$ cat config.mk
export PLATFORM = asap7
export DESIGN_NAME = receiver_control_unit
export DESIGN_NICKNAME = d
export VERILOG_FILES = /design/src/rtl/uart_receiver_defines.sv /design/src/rtl/receiver_baud_counter.sv /design/src/rtl/receiver_control_unit.sv
export SDC_FILE = /design/constraint.sdc
export NUM_CORES = 1
export LEC_CHECK = 0
export BUFFER_PORTS_ARGS = -buffer_cell BUFx2_ASAP7_75t_R
export CORE_UTILIZATION = 59
export CORNER = WC
export CTS_CLUSTER_DIAMETER = 25
export DETAILED_ROUTE_END_ITERATION = 16
export GPL_TIMING_DRIVEN = 1
export PLACE_DENSITY = 0.88
export SYNTH_ARGS = -nofsm -noshare
export SYNTH_HDL_FRONTEND = slang
export SYNTH_SLANG_ARGS = --single-unit
$ cat constraint.sdc
# times in ps, capacitances in fF
create_clock -name i_clock -period 720 [get_ports i_clock]
set_clock_uncertainty 15 [all_clocks]
set_input_delay 72 -clock i_clock [delete_from_list [all_inputs] [get_ports i_clock]]
set_output_delay 72 -clock i_clock [all_outputs]
set_load 10 [all_outputs]
$ cat src/rtl/uart_receiver_defines.sv
// uart_receiver_defines: shared receive-path state encoding and default bit timing
package uart_receiver_defines;
  typedef enum logic [3:0] {
    IDLE  = 4'b0001,
    START = 4'b0010,
    DATA  = 4'b0100,
    STOP  = 4'b1000
  } state_t;
  localparam int CLKS_PER_BIT_DEFAULT = 16;
endpackage

$ cat src/rtl/receiver_baud_counter.sv
// receiver_baud_counter: bit-interval counter with clear, enable and target compare
// Ports: i_clock/i_resetL clock and async active-low reset; i_clear zeroes the count;
// i_enable advances it; o_match is high while the count equals i_target.
module receiver_baud_counter #(
  parameter int WIDTH = 4
) (
  input  logic             i_clock,
  input  logic             i_resetL,
  input  logic             i_clear,
  input  logic             i_enable,
  input  logic [WIDTH-1:0] i_target,
  output logic             o_match
);
  logic [WIDTH-1:0] count;
  always_ff @(posedge i_clock or negedge i_resetL)
    if (!i_resetL) count <= '0;
    else if (i_clear) count <= '0;
    else if (i_enable) count <= count + 1'b1;
  assign o_match = count == i_target;
endmodule

$ cat src/rtl/receiver_control_unit.sv
// receiver_control_unit: UART receive control FSM with line synchronizer and bit-centre strobe
// Ports: i_clock/i_resetL clock and async active-low reset; i_rx raw serial line;
// i_equal_MSB last-data-bit flag from the bit counter; o_state_is_* one-hot state;
// o_equal bit-centre strobe; o_sample synchronized line; o_rx_done / o_framing_error
// single-cycle frame result pulses.
module receiver_control_unit
  import uart_receiver_defines::*;
#(
  parameter int CLKS_PER_BIT       = CLKS_PER_BIT_DEFAULT,
  parameter int BAUD_COUNTER_WIDTH = 4
) (
  input  logic i_clock,
  input  logic i_resetL,
  input  logic i_rx,
  input  logic i_equal_MSB,
  output logic o_state_is_IDLE,
  output logic o_state_is_START,
  output logic o_state_is_DATA,
  output logic o_state_is_STOP,
  output logic o_equal,
  output logic o_sample,
  output logic o_rx_done,
  output logic o_framing_error
);
  localparam logic [BAUD_COUNTER_WIDTH-1:0] START_TARGET = BAUD_COUNTER_WIDTH'(CLKS_PER_BIT / 2 - 1);
  localparam logic [BAUD_COUNTER_WIDTH-1:0] BIT_TARGET   = BAUD_COUNTER_WIDTH'(CLKS_PER_BIT - 1);
  state_t state;
  logic sync1, sync2, sync_prev, match;
  logic [1:0] arm;
  logic [BAUD_COUNTER_WIDTH-1:0] target;
  assign target = state == START ? START_TARGET : BIT_TARGET;
  assign o_equal = match && state != IDLE;
  assign o_sample = sync2;
  assign o_state_is_IDLE = state == IDLE;
  assign o_state_is_START = state == START;
  assign o_state_is_DATA = state == DATA;
  assign o_state_is_STOP = state == STOP;
  receiver_baud_counter #(.WIDTH(BAUD_COUNTER_WIDTH)) u_baud (
    .i_clock  (i_clock),
    .i_resetL (i_resetL),
    .i_clear  (o_equal || state == IDLE),
    .i_enable (state != IDLE),
    .i_target (target),
    .o_match  (match)
  );
  // sync_prev stays low until sync2 carries a real line sample, so the
  // reset value of the synchronizer never looks like a falling edge.
  always_ff @(posedge i_clock or negedge i_resetL)
    if (!i_resetL) begin
      state <= IDLE;
      sync1 <= 1'b1;
      sync2 <= 1'b1;
      sync_prev <= 1'b0;
      arm <= 2'b00;
      o_rx_done <= 1'b0;
      o_framing_error <= 1'b0;
    end else begin
      sync1 <= i_rx;
      sync2 <= sync1;
      arm <= {arm[0], 1'b1};
      sync_prev <= sync2 && arm[1];
      o_rx_done <= state == STOP && o_equal && sync2;
      o_framing_error <= state == STOP && o_equal && !sync2;
      case (state)
        IDLE:    state <= sync_prev && !sync2 ? START : IDLE;
        START:   state <= !o_equal ? START : sync2 ? IDLE : DATA;
        DATA:    state <= o_equal && i_equal_MSB ? STOP : DATA;
        STOP:    state <= o_equal ? IDLE : STOP;
        default: state <= IDLE;
      endcase
    end
endmodule
# Yosys cells after proc, flatten, opt, wreduce, memory -nomap -nowiden
# Index checks and enable logic that the tools add are counted.
word_totals:
  wordCells: 34
  output_inout_bits: 8
  regBits: 15
  inputBits: 4
classes:
  n_addsub: 1
  n_reduce_logical: 10
  mux: 9
  eq_ne: 6
op_table:
  columns: ["cell", "count"]
  rows:
  - ["two-way mux 4 bit", 5]
  - ["one-hot mux 4 bit (4 select lines)", 1]
  - ["logical AND 1 bit", 7]
  - ["two-way mux 3 bit", 2]
  - ["adder 4 x 1 -> 4 bit, second input constant", 1]
  - ["equality test 4 x 1 -> 1 bit, second input constant", 1]
  - ["equality test 4 x 2 -> 1 bit, second input constant", 1]
  - ["equality test 4 x 3 -> 1 bit, second input constant", 1]
  - ["equality test 4 bit", 1]
  - ["equality test 4 bit, second input constant", 1]
  - ["inequality test 4 x 1 -> 1 bit, second input constant", 1]
  - ["two-way mux 2 bit", 1]
  - ["nonzero test 2 bit", 1]
  - ["zero test 1 bit", 1]
  - ["logical OR 1 bit", 1]

# Depth between registers and ports, before layout
# Gate-level depths: netlist of run 1.
depth:
  word_depth: 7
  ltp_mapped: 8

# Hierarchy
# From an unflattened synthesis of run 1, not the netlist that was laid out.
hier_totals:
  hier_cells: 77
  hier_area_um2: 11.314
modules_own_cells:
  columns: ["mod", "area_each_um2", "n_inst", "cells_per_inst"]
  rows:
  - ["receiver_control_unit", 7.465, 1, 52]
  - ["receiver_baud_counter", 3.849, 1, 25]

# Least setup slack after synthesis of run 1
# No wires, ideal clock.
synth_timing:
  path_kind: "register to register"
  start: "register state[3]"
  end: "register state[0]"
  stages_incl_launch_ff: 9
  t_required_ps: 672.0
  path_slack_ps: 260.1
  arrival_time_ps: 411.9
  synth_period_minus_slack_ps: 459.9
  cell_sequence: "DFFASRHQNx1 > NAND2x1 > OR3x2 > INVx4 > XNOR2x1 > NAND3x2 > INVx5 > AO32x1 > BUFx3"
synth_between:
  elab_chain_cells: 6
  elab_cells_between_ends: 11
  cone_classes: "eq/ne (6); mux (4); reduce/logical (1)"
synth_lines:
  columns: ["element", "line", "rtl"]
  rows:
  - ["start, declared", "receiver_control_unit.sv:27", "state_t state;"]
  - ["start signal, assigned", "receiver_control_unit.sv:65", "IDLE: state <= sync_prev && !sync2 ? START : IDLE;"]
  - ["start signal, assigned", "receiver_control_unit.sv:66", "START: state <= !o_equal ? START : sync2 ? IDLE : DATA;"]
  - ["start signal, assigned", "receiver_control_unit.sv:67", "DATA: state <= o_equal && i_equal_MSB ? STOP : DATA;"]
  - ["equality test 4 x 2 -> 1 bit *", null, null]
  - ["net o_state_is_START", "receiver_control_unit.sv:17", "output logic o_state_is_START,"]
  - ["two-way mux 4 bit *", "receiver_control_unit.sv:31", "assign target = state == START ? START_TARGET : BIT_TARGET;"]
  - ["equality test 4 bit *", "receiver_baud_counter.sv:19", "assign o_match = count == i_target;"]
  - ["logical AND 1 bit *", "receiver_control_unit.sv:32", "assign o_equal = match && state != IDLE;"]
  - ["net o_equal", "receiver_control_unit.sv:20", "output logic o_equal,"]
  - ["two-way mux 4 bit / two-way mux 3 bit (equally long branches)", "receiver_control_unit.sv:68, receiver_control_unit.sv:66", null]
  - ["one-hot mux 4 bit (4 select lines) *", "receiver_control_unit.sv:64", "case (state)"]
# The timed path passes the listed nets; every way through them passes the cells marked *.
# A chain may end at the register's enable or synchronous reset.

# Worst setup path in the final report of run 1
layout_timing:
  start: "register state[3]"
  end: "output o_equal"
layout_between:
  elab_chain_cells: 4
  elab_cells_between_ends: 5
  cone_classes: "eq/ne (3); mux (1); reduce/logical (1)"
layout_lines:
  columns: ["element", "line"]
  rows:
  - ["equality test 4 x 2 -> 1 bit", "receiver_control_unit.sv:31"]
  - ["two-way mux 4 bit", "receiver_control_unit.sv:31"]
  - ["equality test 4 bit", "receiver_baud_counter.sv:19"]
  - ["logical AND 1 bit *", "receiver_control_unit.sv:32"]
  - ["end, declared", "receiver_control_unit.sv:20"]
# Mark *: on every way between the ends. The rest lies on a longest branch, timed or not.

==> results of run 1 <==
[cells in the final DEF, fill, tap and decap left out, drive strengths merged]
cell and n:
BUF 17, TIEHI 16, DFFASRHQN 15, INV 14, AND3 6, AO21 4, AND2 3, OR3 3
AO32 2, XOR2 2, NOR2 2, OA21 2, NOR3 2, NAND3 2, AND4 2, NAND2 1
XNOR2 1, OA211 1, AND5 1
[layout make-up]
type / count / share of cell area
Inverter: 14 / 0.0538
Tie cell: 16 / 0.0527
Sequential cell: 15 / 0.429
Tap cell: 30 / 0.0659
Timing Repair Buffer: 13 / 0.0714
Multi-Input combinational cell: 34 / 0.305
Clock buffer: 4 / 0.0220
[registers in the layout (all words and copies together), names as in the netlist]
signal,cells
arm,2
u_baud.count,4
sync_prev,1
state,4
sync1,1
o_framing_error,1
o_rx_done,1
o_sample,1
[worst max-delay path, delay by kind of cell, from the launching register on]
kind | cells | cell delay [ps]
simple gates | 3 | 134
flops | 1 | 133
buf+inv | 3 | 86
xor+xnor | 1 | 48
[power breakdown]
part / switching [W] / internal (W)
Combinational: 0.00000276 / 0.00000144
Sequential: 0.000000712 / 0.0000134
Clock: 0.00000590 / 0.00000439
Total: 0.00000937 / 0.0000192
[metrics by stage]
stage | instances | cell area [µm²]
final | 126 | 13.3
after global placement | 120 | 12.8
after CTS | 126 | 13.3
after global routing | 126 | 13.3
after floorplan | 82 | 11.4
after detailed placement | 120 | 12.8
[path summary, 6_finish.rpt]
| path | to | slack (ps) | depth (start not counted) |
|---|---|---|---|
| worst max-delay path | o_equal | 167 | 7 |
| worst min-delay path | sync1$_DFF_PN1_ | 16 | 2 |
| worst max register to register | state[3]$_DFF_PN0_ | 291 | 6 |
| worst min register to register | arm[1]$_DFF_PN0_ | 48 | 1 |
| max in group asynchronous | o_sample$_DFF_PN1_ | 606 | 2 |
| min in group asynchronous | state[1]$_DFF_PN0_ | 18 | 2 |
[per-layer routing]
| layer | vias up | routed length, µm | global-route usage |
|---|---|---|---|
| M6 | 0 | 0 | 0 |
| M5 | 0 | 1 | 0.00823 |
| M3 | 54 | 92 | 0.133 |
| M2 | 379 | 53 | 0.115 |
| M7 | - | 0 | 0 |
| M4 | 4 | 21 | 0.0333 |
| M1 | 256 | - | - |
[what timing repair did]
action,CTS,global route
endpoints found under the hold margin,13,0
gates resized for setup,0,0
hold buffers,2,0
[cell families (layout without fill, tap and decap cells)]
logic type / count (synthesis) / count (layout)
DFF: 15 / 15
other: 1 / 16
AOI/OAI and AO/OA: 9 / 9
and+or+nand+nor: 22 / 22
xor gates and xnor gates: 3 / 3
buffers and inverters: 17 / 31
==> reports/metrics.cfg, run 1 <==
[outcome]
status = complete, no violations

[yosys]
ys_warn_count = 1
syn_avg_cell_area_um2 = 0.160
syn_area_um2 = 10.7
yosysSeqAreaShare = 0.530
synth_area_leader_cell = DFFASRHQNx1
synth_compound_area_frac = 0.0856
synthCells = 67
synth_most_common_cell = DFFASRHQNx1
synth_adder_area_share = 0
synth_cell_types = 29
synthSimpleGateAreaFrac = 0.246
yosys.area.top_type_share = 0.530
ys_ff_latch = 15
synth_comb_area_leader = simple AND/OR/NAND/NOR gates
synth-main-ff-cell = DFFASRHQNx1
synthArstFlopShare = 1.00
synth_common_cells = DFFASRHQNx1, INVx1, AND3x1
synthXorXnorAreaFrac = 0.0462
synth_area_leaders = DFFASRHQNx1, INVx1, AND3x1, XOR2x2, NAND3x2

[critical_path]
cp.required_ps = 633
arrival_ps = 466
crit_slowest_cell = DFFASRHQNx1
max_stage_delay_ps = 133
cp_cell_sequence = NAND2x1 -> OR3x2 -> INVx4 -> XNOR2x1 -> NAND3x2 -> INVx5 -> BUFx2
crit_fanout = 7
crit_start = state[3]$_DFF_PN0_
startpoint_type = flip-flop
crit_type = flip-flop to output port
r2r_start = state[3]$_DFF_PN0_
cp-end-kind = output port

[clock_network]
cts-htree-levels = 1
cts_tree = done
ctsRootBufferMaster = BUFx2
clockBufferDepth = 2
worstSkewPairLatency_ps = 62
cts.sinks = 15
numCtsBuffers = 3
clkTransAtPathRegs_ps = 42
cts_setup_buffers = 0

[sta]
min_period_ps = 553
fin_crit_sh = 0.769
tns_ps = 0
slew_violations = 0
hold_viol_final = 0
slew_headroom = 0.667
fin_hold_ws_ps = 16.4
max_freq_mhz = 1810
fin_ws_ps = 167
setup-violations-final = 0
rsz0062_at_grt = false
worst_slew_pin_slew_ps = 107

[power_and_ir_drop]
leakage_nw = 132
power_density_nw_per_um2 = 2160
total_power_w = 0.0000287
peakVddDrop_mv = 1.34

[hold_path]
hp-start = i_rx
hold_class = input pin to flip-flop

[placement]
port_buffers = 11
routabilityCongestion = 0.491
hpwl_um = 132
place_ws_ps = 247

[route]
vias_per_cell = 5.50
drcViolationCount = 0
wl_um = 168
vias = 693
ant_nets = 0
drtIter0Drc = 11
first_pass_iters = 2
wl_per_cell_um = 1.33

[floorplanning]
core_area_um2 = 17.1
die-area_um2 = 39.2
io_pins = 12
row_count = 15
die_y_um = 6.26
die_width_um = 6.26
start_util = 0.629

[global_routing]
grt_pass1_vias = 628
track_usage = 0.0593
grt_max_degree = 16
grt_pass1_wl_um = 271
grt-ovfl-total = 0

[flow_run]
max_cap_violations = 0

[final_layout]
postLayoutCoreUtil = 0.778
layout.nets = 101
multi_input_area_um2 = 4.05
syn_to_final_growth_pct = 23.6
drive_above_1_share = 0.365
fill_cells = 93
insertedDiodeCount = 0
seqCellArea_um2 = 5.69

Power figures use the tool's default switching activity.
==> inputs of run 2 (changes only) <==
- CORE_ASPECT_RATIO: unset -> 0.8
- CORE_UTILIZATION: 59 -> 49
- PLACE_DENSITY: 0.88 -> 0.79
- clock period: 720 -> 500 ps (I/O delays scaled with it)
==> run 2 against run 1 <==
  * Non-clock buffer count grew 8
  * Core utilization shrank 11 points
  * Critical path depth is the same
  * Worst setup slack lost 150 ps
  * Critical path type unchanged
  * Critical endpoint unchanged
==> reports/metrics.cfg, run 2 (synthesis gave the netlist of run 1 again) <==
[outcome]
status = complete, no violations

[global_routing]
grt_max_degree = 13
grt_pass1_wl_um = 265
grt-ovfl-total = 0
grt_pass1_vias = 652
track_usage = 0.0492

[floorplanning]
io_pins = 12
die-area_um2 = 44.7
core_area_um2 = 21.0
start_util = 0.511
row_count = 15
die_width_um = 7.23
die_y_um = 6.19

[sta]
tns_ps = 0
fin_hold_ws_ps = 5.62
fin_crit_sh = 0.969
setup-violations-final = 0
worst_slew_pin_slew_ps = 89.1
min_period_ps = 485
hold_viol_final = 0
slew_violations = 0
slew_headroom = 0.722
max_freq_mhz = 2060
rsz0062_at_grt = false

[route]
drtIter0Drc = 4
first_pass_iters = 4
vias = 688
vias_per_cell = 5.13
drcViolationCount = 0
ant_nets = 0
wl_um = 160
wl_per_cell_um = 1.19

[placement]
hpwl_um = 121
routabilityCongestion = 0.481
place_area_um2 = 12.9
port_buffers = 11

[clock_network]
cts_tree = done
clockBufferDepth = 2
cts.sinks = 15
numCtsBuffers = 3
worstSkewPairLatency_ps = 63
cts-htree-levels = 1
clkTransAtPathRegs_ps = 42
ctsRootBufferMaster = BUFx2

[power_and_ir_drop]
power_density_nw_per_um2 = 3360
leakage_nw = 146
peakVddDrop_mv = 1.47

[flow_run]
max_cap_violations = 0

[final_layout]
layout_commonest_cell = BUFx2
postLayoutCoreUtil = 0.667
insertedDiodeCount = 0
fin_area_um2 = 14.0
reg_top3 = state x4, u_baud.count x4, arm x2
syn_to_final_growth_pct = 30.4
drive_above_1_share = 0.413
layout.nets = 109
final_cell_mix = BUFx2, TIEHIx1, DFFASRHQNx1

[critical_path]
cp.required_ps = 435
startpoint_type = flip-flop
crit_fanout = 5
crit_type = flip-flop to output port
cp-end-kind = output port
arrival_ps = 420

[hold_path]
hold_class = input pin to flip-flop

## run 2: worst paths after layout
| check | start | end | slack, ps | cells past startpoint |
|---|---|---|---|---|
| setup reg to reg | state[0]$_DFF_PN1_ | state[3]$_DFF_PN0_ | 98 | 6 |
| hold reg to reg | sync1$_DFF_PN1_ | o_sample$_DFF_PN1_ | 52 | 1 |
| max in group asynchronous | i_resetL | u_baud.count[1]$_DFF_PN0_ | 357 | 5 |
| setup / recovery | state[0]$_DFF_PN1_ | o_equal | 15 | 7 |
| hold / removal | i_equal_MSB | state[2]$_DFF_PN0_ | 6 | 3 |
| min in group asynchronous | i_resetL | sync1$_DFF_PN1_ | 22 | 4 |
## run 2: what timing repair did
action | CTS | global route
resized for setup | 0 | 1
endpoints found under the hold margin | 16 | 0
setup buffers | 3 | 0
setup endpoints to repair | 1 | 1
hold buffers | 6 | 0
gates cloned | 0 | 0
pin swaps | 0 | 0
## run 2: routing by layer
layer	global-route usage	up-vias	routed length, µm
M7	0	-	0
M6	0	0	0
M5	0.0304	0	9
M4	0.0229	14	17
M3	0.102	40	84
M2	0.0881	363	50
M1	-	271	-
## run 2: worst max-delay path, cell delays in order, from the launching register on
cell and delay (ps):
DFFASRHQNx1 112, INVx1 21, OR3x2 63, INVx4 16, XNOR2x1 47, NAND3x2 32
INVx5 16, BUFx3 46
## run 2: layout make-up
cell class,instances,area [µm²]
tie,16,0.700
clock buffer,4,0.423
inverter,14,0.714
timing repair buffer,21,1.55
multi-input combinational,34,4.05
sequential,15,5.69
fill,103,7.00
tap,30,0.875
## run 2: through the flow
stage	setup WS (ps)	power (W)	std cells
final	15.4	0.0000470	134
after global routing	3.60	0.0000484	134
after CTS	4.73	0.0000472	134
after detailed placement	64.3	0.0000267	121
after global placement	68.4	0.0000266	121
after floorplan	40.1	0.0000253	82
## run 2: report_power, final
part           internal [W]  switching [W]   total (W)
Clock             0.0000113     0.00000862   0.0000200
Combinational    0.00000252     0.00000412  0.00000675
Sequential        0.0000192    0.000000990   0.0000203
==> inputs of run 3 (changes only) <==
- ABC_AREA: unset -> 1
- CAP_MARGIN: unset -> 20
- CORE_UTILIZATION: 49 -> 50
- PLACE_DENSITY: 0.79 -> 0.8
==> run 3 against run 2 <==
  * Combinational power rose to 3.7 times the previous value
  * Non-clock buffer count is 4 lower
  * Die area is 1.7% higher
  * Cell area up 0.73%
  * Worst setup slack improved by 33 ps
  * Synthesized area up 4.5%
  * Critical path depth decreased by 2
  * Global-route usage up 0.56 points
  * Clock power shrank 27%
  * Via count up 2.8%
  * Worst hold slack lost 0.73 ps
  * Wire length up 7.5%
==> reports/metrics.cfg, run 3 <==
[power_and_ir_drop]
leakage_nw = 130
peakVddDrop_mv = 1.71
power_density_nw_per_um2 = 4860

[clock_network]
worstSkewPairLatency_ps = 62
numCtsBuffers = 3
clockBufferDepth = 2
clkTransAtPathRegs_ps = 39
cts_resized = 0
cts-htree-levels = 1
cts_setup_buffers = 0
ctsRootBufferMaster = BUFx2
cts.sinks = 15
cts_tree = done

[sta]
slew_violations = 0
rsz0062_at_grt = false
worst_slew_pin_slew_ps = 96.8
slew_headroom = 0.698
fin_hold_ws_ps = 4.89
max_freq_mhz = 2210
tns_ps = 0
hold_viol_final = 0
fin_crit_sh = 0.904
min_period_ps = 452
fin_ws_ps = 48.1
setup-violations-final = 0

[critical_path]
cp_num_cells = 5
arrival_ps = 387
cp_cell_sequence = INVx2 -> NOR2x1 -> NAND3x1 -> AOI21x1 -> BUFx2
cp_top_family = flip-flops
cp.required_ps = 435
max_stage_delay_ps = 121
startpoint_type = flip-flop
worst-path-buf-inv = 2
crit_fanout = 5
crit_type = flip-flop to output port
r2r_cells = 7
cp-end-kind = output port
crit_slowest_cell = DFFASRHQNx1

[global_routing]
grt_max_degree = 13
grt_pass1_vias = 667
track_usage = 0.0548
grt_pass1_wl_um = 287
grt-ovfl-total = 0

[route]
ant_nets = 0
wl_m4_um = 15
m2_length_um = 57
vias_per_cell = 5.01
wl_um = 172
drcViolationCount = 0
vias = 707
drtIter0Drc = 28
first_pass_iters = 2
route.m3.wl_um = 85
wl_per_cell_um = 1.22

[final_layout]
layout.nets = 116
drive_above_1_share = 0.306
reg_top3 = state x4, u_baud.count x4, arm x2
layout_commonest_cell = BUFx2
insertedDiodeCount = 0
final_cell_mix = BUFx2, TIEHIx1, INVx1, DFFASRHQNx1
layoutNonFillerInstCount = 141
syn_to_final_growth_pct = 25.7

[yosys]
synthCells = 77
yosysSeqAreaShare = 0.507
synth-main-ff-cell = DFFASRHQNx1
yosys.area.top_type_share = 0.507
synth_area_leader_cell = DFFASRHQNx1
ys_warn_count = 1
synth_common_cells = DFFASRHQNx1, INVx1, AND3x1, OAI21x1
syn_area_um2 = 11.2
synth_cell_types = 20
syn_avg_cell_area_um2 = 0.146
synth_area_leaders = DFFASRHQNx1, OAI21x1, INVx1, AND3x1, NAND2x1
ys_ff_latch = 15
synthArstFlopShare = 1.00

[floorplanning]
io_pins = 12
die_width_um = 7.29
die_y_um = 6.24
core_area_um2 = 21.2
die-area_um2 = 45.5
row_count = 15
start_util = 0.529

[outcome]
status = complete, no violations

[placement]
port_buffers = 11
place_ws_ps = 123
place_inst = 131
hpwl_um = 136
routabilityCongestion = 0.481

[flow_run]
max_cap_violations = 0

[hold_path]
min_delay_path_depth = 3
hold_class = input pin to flip-flop

## run 3: cell types whose count changed after synthesis, sizes merged, moves of 3 or more
cell / change
NOR2: +3
AOI21: +3
INV: +3
OAI21: +6
OR3: -3
NAND2: +7
## run 3: per-layer routing
layer / GRT usage / share of wire / vias to the layer above
M7: 0 / 0 / -
M6: 0 / 0 / 0
M5: 0.0325 / 0.076 / 0
M4: 0.0218 / 0.087 / 16
M3: 0.110 / 0.49 / 33
M2: 0.106 / 0.33 / 372
M1: - / - / 286
## run 3: worst register-to-register path, stage by stage (launching register included)
cell	delay (ps)
DFFASRHQNx1	132
INVx3	25
NAND2x2	23
OAI21x1	27
INVx1	20
OAI21x1	39
OAI21x1	25
NAND2x1	23
## run 3: logic make-up after synthesis
logic type | after synthesis | share of synthesized area
xor+xnor | 1 | 0.0143
other cells | 1 | 0.00390
compound gates | 12 | 0.118
flops | 15 | 0.507
simple gates | 29 | 0.270
buf+inv | 19 | 0.0858
## run 3: what timing repair did
item / in CTS / in global routing
hold buffers: 5 / 1
setup endpoints to repair: 0 / 0
endpoints found under the hold margin: 16 / 3
## run 3: final timing paths
kind,from,to,slack (ps)
worst max-delay path,state[0]$_DFF_PN1_,o_equal,48
worst min-delay path,i_equal_MSB,state[3]$_DFF_PN0_,5
worst max register to register,state[1]$_DFF_PN0_,state[2]$_DFF_PN0_,143
worst min register to register,arm[0]$_DFF_PN0_,arm[1]$_DFF_PN0_,51
max in group asynchronous,i_resetL,sync_prev$_DFF_PN0_,356
min in group asynchronous,i_resetL,sync1$_DFF_PN1_,25
## run 3: final cells by class
| cell class | instances | area (µm²) |
|---|---|---|
| Timing Repair Buffer | 17 | 1.24 |
| Fill cell | 123 | 7.12 |
| Multi-Input combinational cell | 42 | 4.52 |
| Tap cell | 30 | 0.875 |
| Sequential cell | 15 | 5.69 |
| Inverter | 17 | 0.787 |
| Clock buffer | 4 | 0.292 |
| Tie cell | 16 | 0.700 |
## run 3: through the flow
step	util	power (W)	area (µm²)
floorplan	-	0.0000499	11.9
global placement	0.630	0.0000536	13.4
detailed placement	0.630	0.0000540	13.4
CTS	0.661	0.0000688	14.0
global route	0.665	0.0000711	14.1
finish	0.665	0.0000685	14.1
## run 3: where the power goes
part | switching [W] | leakage, nW | internal [W]
Sequential | 0.00000440 | 31.8 | 0.0000246
Combinational | 0.0000157 | 94.0 | 0.00000914
Clock | 0.00000825 | 3.77 | 0.00000631
